===== config.mk =====
export PLATFORM = ihp-sg13g2
export DESIGN_NAME = sig_debounce
export DESIGN_NICKNAME = d
export VERILOG_FILES = /design/src/rtl/deb_pkg.sv /design/src/rtl/sync_chain.sv /design/src/rtl/sig_debounce.sv
export SDC_FILE = /design/constraint.sdc
export NUM_CORES = 1
export LEC_CHECK = 0
export BUFFER_PORTS_ARGS = -buffer_cell sg13g2_buf_2
export CORE_MARGIN = 20
export CORE_UTILIZATION = 35
export DETAILED_ROUTE_END_ITERATION = 10
export PLACE_DENSITY = 0.57
export RECOVER_POWER = 50
export SLEW_MARGIN = 30
export SYNTH_ARGS = -nofsm -noshare
export SYNTH_HDL_FRONTEND = slang
export SYNTH_SLANG_ARGS = --single-unit

===== constraint.sdc =====
create_clock -name clk -period 1.4 [get_ports clk]
set_input_delay 0.21 -clock clk [delete_from_list [all_inputs] [get_ports clk]]
set_output_delay 0.21 -clock clk [all_outputs]
set_load 0.02 [all_outputs]

===== src/rtl/deb_pkg.sv =====
// Shared types and helpers for the input debouncer and its synchroniser.
package deb_pkg;

  typedef enum logic {
    ST_STABLE  = 1'b0,
    ST_QUALIFY = 1'b1
  } deb_state_e;

  // Counter must hold values up to STABLE_CYCLES.
  function automatic int unsigned cnt_w(input int unsigned stable_cycles);
    return $clog2(stable_cycles + 1);
  endfunction

endpackage


===== src/rtl/sync_chain.sv =====
// Plain multi-flop synchroniser for a single asynchronous level.
module sync_chain #(
  parameter int unsigned STAGES    = 2,
  parameter logic        RESET_VAL = 1'b0
) (
  input  logic clk,
  input  logic rst,
  input  logic d,
  output logic q
);

  (* ASYNC_REG = "TRUE", keep = "true" *) logic [STAGES-1:0] sync_q;

  always_ff @(posedge clk or posedge rst) begin
    if (rst) begin
      sync_q <= {STAGES{RESET_VAL}};
    end else begin
      sync_q <= {sync_q[STAGES-2:0], d};
    end
  end

  assign q = sync_q[STAGES-1];

endmodule


===== src/rtl/sig_debounce.sv =====
// Synchronises and debounces an asynchronous level; counts aborted qualifications.
module sig_debounce
  import deb_pkg::*;
#(
  parameter int unsigned SYNC_STAGES   = 2,
  parameter int unsigned STABLE_CYCLES = 16,
  parameter int unsigned GLITCH_W      = 8,
  parameter logic        RESET_VAL     = 1'b0
) (
  input  logic                clk,
  input  logic                rst,
  input  logic                sig_async,
  input  logic                glitch_clr,
  output logic                sig_clean,
  output logic                bouncing,
  output logic [GLITCH_W-1:0] glitch_cnt
);

  localparam int unsigned      CNT_W    = cnt_w(STABLE_CYCLES);
  localparam logic [CNT_W-1:0] CNT_LAST = CNT_W'(STABLE_CYCLES - 1);

  logic s;

  deb_state_e          state_q, state_d;
  logic [CNT_W-1:0]    cnt_q, cnt_d;
  logic                clean_q, clean_d;
  logic                bouncing_q, bouncing_d;
  logic [GLITCH_W-1:0] glitch_q, glitch_d;
  logic                abort;

  sync_chain #(
    .STAGES    (SYNC_STAGES),
    .RESET_VAL (RESET_VAL)
  ) u_sync (
    .clk (clk),
    .rst (rst),
    .d   (sig_async),
    .q   (s)
  );

  always_comb begin
    state_d    = state_q;
    cnt_d      = cnt_q;
    clean_d    = clean_q;
    bouncing_d = bouncing_q;
    abort      = 1'b0;

    case (state_q)
      ST_STABLE: begin
        if (s != clean_q) begin
          if (STABLE_CYCLES == 1) begin
            clean_d = s;
          end else begin
            cnt_d      = CNT_W'(1);
            bouncing_d = 1'b1;
            state_d    = ST_QUALIFY;
          end
        end
      end
      ST_QUALIFY: begin
        if (s == clean_q) begin
          // Level fell back before qualifying: discard all progress.
          cnt_d      = '0;
          bouncing_d = 1'b0;
          abort      = 1'b1;
          state_d    = ST_STABLE;
        end else if (cnt_q == CNT_LAST) begin
          clean_d    = s;
          cnt_d      = '0;
          bouncing_d = 1'b0;
          state_d    = ST_STABLE;
        end else begin
          cnt_d = cnt_q + 1'b1;
        end
      end
      default: begin
        state_d = ST_STABLE;
      end
    endcase
  end

  // Clear wins over a coincident abort; count saturates at all-ones.
  always_comb begin
    glitch_d = glitch_q;
    if (glitch_clr) begin
      glitch_d = '0;
    end else if (abort && (glitch_q != {GLITCH_W{1'b1}})) begin
      glitch_d = glitch_q + 1'b1;
    end
  end

  always_ff @(posedge clk or posedge rst) begin
    if (rst) begin
      state_q    <= ST_STABLE;
      cnt_q      <= '0;
      clean_q    <= RESET_VAL;
      bouncing_q <= 1'b0;
      glitch_q   <= '0;
    end else begin
      state_q    <= state_d;
      cnt_q      <= cnt_d;
      clean_q    <= clean_d;
      bouncing_q <= bouncing_d;
      glitch_q   <= glitch_d;
    end
  end

  assign sig_clean  = clean_q;
  assign bouncing   = bouncing_q;
  assign glitch_cnt = glitch_q;

endmodule


# == Yosys cells after proc, flatten, opt, wreduce, memory -nomap -nowiden ==
# Cells that the tools add are included.
# W data, S select, Z words.
# word_totals
ff_bits,18
input_bits,4
out_inout_bits,10
word_cells,36
# classes
n_addsub,2
eq_ne,6
mux,16
bitwise,2
reduce_logical,4
# op_table
operator,count
$mux W8,2
$mux W5,3
$pmux W5 S2,1
$add A8 B1 Y8 const B,1
$mux W1,8
$ne A8 B8 Y1 const B,1
$add A5 B1 Y5 const B,1
$eq A5 B4 Y1 const B,1
$pmux W1 S2,2
$ne A3 B1 Y1 const B,1
$reduce_and A3 Y1,1
$ne A2 B2 Y1 const B,1
$not A1 Y1,2
$reduce_and A2 Y1,1
$reduce_bool A2 Y1,1
$eq A1 B1 Y1,1
$logic_and A1 B1 Y1,1
$ne A1 B1 Y1,1

# == Depth between registers and ports, before layout ==
# logic_depth
depth_word,6
ltp_mapped,4

# == Cells and area by module ==
# From an unflattened synthesis, not the netlist that was laid out.
# hier_totals
hier_cells,91
hier_area_um2,1603.9
# by_module_without_submodules
mod,instances,cells_per_inst,area_per_inst_um2
sig_debounce,1,87,1491.4
sync_chain,1,4,112.5

# == Worst setup path before layout ==
# OpenSTA, ideal clock, no wires.
# synth_path
path_kind,register to register
start,register clean_q (netlist: sig_clean)
end,register glitch_q[3] (netlist: glitch_cnt[3])
arrival_time_ns,0.897
slack_ns,0.379
path_stages_with_launch,5
n_path_buf,0
synth_period_minus_slack_ns,1.021
cell_sequence,dfrbpq_1 -> xnor2_1 -> nand4_1 -> mux2_1 -> nor2b_1
# synth_between
elab_chain_len,5
# synth_rtl
item,line_no,source
"start, declared",sig_debounce.sv:26,"logic clean_q, clean_d;"
"start signal, assigned",sig_debounce.sv:102,clean_q <= clean_d;
$eq A1 B1 Y1,sig_debounce.sv:61,if (s == clean_q) begin
$mux W1,sig_debounce.sv:61,
$mux W1,sig_debounce.sv:48,case (state_q)
$logic_and A1 B1 Y1,sig_debounce.sv:87,end else if (abort && (glitch_q != {GLITCH_W{1'b1}})) begin
$reduce_bool A2 Y1 (no source line),--,
"end signal, assigned",sig_debounce.sv:104,glitch_q <= glitch_d;
"end, declared",sig_debounce.sv:28,"logic [GLITCH_W-1:0] glitch_q, glitch_d;"
# Every way passes these cells.
# A chain may end at the register's enable or synchronous reset.

# == Final worst setup path ==
# layout_path
start,register clean_q (netlist: sig_clean)
end,register glitch_q[6] (netlist: glitch_cnt[6])
# Same word-level chain as after synthesis.

==> flow_summary.json <==
{
  "outcome": "complete, no violations",
  "end_kind": "register",
  "dieArea_um2": 11400,
  "grt_usage_pct": 3.38,
  "drv_fanout": 0,
  "io_pins": 14,
  "synthTopCellsByArea": "dfrbpq_1, a21oi_1, nor3_1",
  "clockBufferDepth": 2,
  "diodes": 0,
  "die_h_um": 107,
  "p_comb_share_pct": 5.3,
  "yosysTopAreaCell": "dfrbpq_1",
  "syn_area_um2": 1560,
  "power.density_nw_per_um2": 550,
  "syn_nets": 90,
  "ys_ff_latch": 18,
  "yosysWarnings": 1,
  "synthFlopType": "dfrbpq_1",
  "avgSynthCellArea_um2": 18.1,
  "worstSetupPathType": "reg -> reg",
  "slew_violations": 0,
  "required_ns": 1.47,
  "finalHoldViolCount": 0,
  "placed_cells": 101,
  "initial_core_util_pct": 38.9,
  "path_max_fanout": 7,
  "hold_path.class": "in -> reg",
  "synth_common_cells": "dfrbpq_1, a21oi_1, nor2_1, nor3_1",
  "hold_buffers": 0,
  "n_tap_cell": 0,
  "postCtsSetupBuffers": 0,
  "finalSetupTns_ns": 0,
  "hpwlAfterDp_um": 1880,
  "num_vias": 670,
  "clock_power_share_pct": 19.3,
  "grt_pass1_vias": 689,
  "final_nets": 112,
  "p_switching_uw": 153,
  "syn-instance-count": 86,
  "tritoncts": "built",
  "area_growth_pct": 11.8,
  "drt_pass1_iterations": 4,
  "switching_share_pct": 15.9,
  "drtAntennaViolNets": 0,
  "total_power_uw": 959,
  "max_freq_mhz": 916,
  "startpoint_type": "register",
  "grt_first_pass_wirelength_um": 4030,
  "place.gp.congestion": 0.493,
  "port_buffers": 13,
  "wl_per_cell_um": 23.0,
  "core_um2": 4010,
  "numCtsBuffers": 5,
  "rsz0062_at_grt": "false",
  "static-leakage-power_nw": 147,
  "finalSetupViolations": 0,
  "internal-power_uw": 806,
  "drive_gt1_share_pct": 15.7,
  "grt_max_degree": 9,
  "fin_crit_sh_pct": 78.0,
  "skew_ns": 0.00590,
  "cts.clk_slew.worst_paths_ns": 0.05,
  "grt-ovfl-total": 0,
  "synth_top_area_share_pct": 56.6,
  "seqPwrFrac_pct": 75.4,
  "arrival_ns": 1.16,
  "cts_resized": 0,
  "period_needed_ns": 1.09,
  "clkSinkCount": 18,
  "drtIter0Drc": 25,
  "seq_area_frac_synth_pct": 56.6,
  "drc_errors": 0,
  "die_w_um": 107,
  "clk_latency_ns": 0.19,
  "tightest_slew_ns": 0.325,
  "clock-root-buffer": "buf_2",
  "vias_per_cell": 6.20,
  "peakVddDrop_v": 0.00282,
  "finalWirelength_um": 2480,
  "synth.distinct_cells": 21,
  "final_cells": 108,
  "slew_headroom_pct": 87.0,
  "synth.most_common_cell": "dfrbpq_1",
  "h-tree-depth": 2,
  "antenna_found_initial": 0,
  "timing.hold.ws_ns": 0.102,
  "max_cap_violations": 0,
  "row_count": 16
}
==> path summary, 6_finish.rpt <==
kind	start	to	slack [ns]	cells after the start
worst max-delay path	sig_clean	glitch_cnt[6]	0.31	4
worst min-delay path	sig_async	u_sync.sync_q[0]	0.10	1
worst max register to register	sig_clean	glitch_cnt[6]	0.31	4
worst min register to register	u_sync.sync_q[0]	u_sync.sync_q[1]	0.20	0
max in group asynchronous	rst	glitch_cnt[3]	0.74	3
min in group asynchronous	rst	cnt_q[2]	0.37	2
==> logic make-up (layout without fill, tap and decap cells) <==
kind of cell	after synthesis	in the layout	share of synthesized area, %
flip-flops	18	18	56.6
XOR/XNOR	3	3	2.79
buffers and inverters	7	29	2.68
AO/OA/AOI/OAI	13	13	8.03
AND/OR/NAND/NOR	41	41	25.1
multiplexers	4	4	4.77
==> power by group through the flow <==
| stage | Clock (mW) | Combinational [mW] | Sequential [mW] |
|---|---|---|---|
| finish | 0.185 | 0.0509 | 0.723 |
| floorplan | 0 | 0.0332 | 0.733 |
| global route | 0.210 | 0.0572 | 0.723 |
| global placement | 0 | 0.0514 | 0.733 |
| CTS | 0.189 | 0.0522 | 0.723 |
| detailed placement | 0 | 0.0521 | 0.733 |
==> registers in the layout, indices dropped and copies added, names as in the netlist <==
name	count
bouncing	1
cnt_q	5
glitch_cnt	8
sig_clean	1
state_q	1
u_sync.sync_q	2
==> metal layers <==
layer	wire length, µm	track usage [%]	up-vias
Metal5	0	0	-
Metal1	-	-	357
Metal3	1120	5.54	0
Metal4	0	0	0
Metal2	1370	8.32	313
==> metrics by stage <==
| step | utilization [%] | setup slack [ns] | area [µm²] |
|---|---|---|---|
| 6_report | 43.5 | 0.309 | 1740 |
| 3_5_place_dp | 42.2 | 0.326 | 1690 |
| 5_1_grt | 43.5 | 0.202 | 1740 |
| 3_3_place_gp | 42.2 | 0.375 | 1690 |
| 2_1_floorplan | - | 0.379 | 1560 |
| 4_1_cts | 43.6 | 0.302 | 1750 |
==> placed cells by master (no fill, tap or decap), types with 4 or more instances in the layout <==
cell	count
a21oi_1	7
and2_1	4
and3_1	4
buf_1	7
buf_2	15
dfrbpq_1	18
inv_1	7
nand3_1	5
nor2_1	7
nor3_1	7
o21ai_1	4
==> layout make-up <==
class                   instances  area [µm²]
multi-input cells              61         635
clock buffers                   5        45.4
clock inverters                 2        10.9
fillers                       247        2260
repair buffers                 17         142
flip-flops and latches         18         882
inverters                       5        27.2
==> worst max-delay path, stage by stage (launching register included) <==
cell      delay, ns
dfrbpq_1       0.23
xnor2_1        0.25
nand4_1        0.27
and2_1         0.15
nor3_2         0.08
No activity file was read; power rests on OpenSTA's default activity.
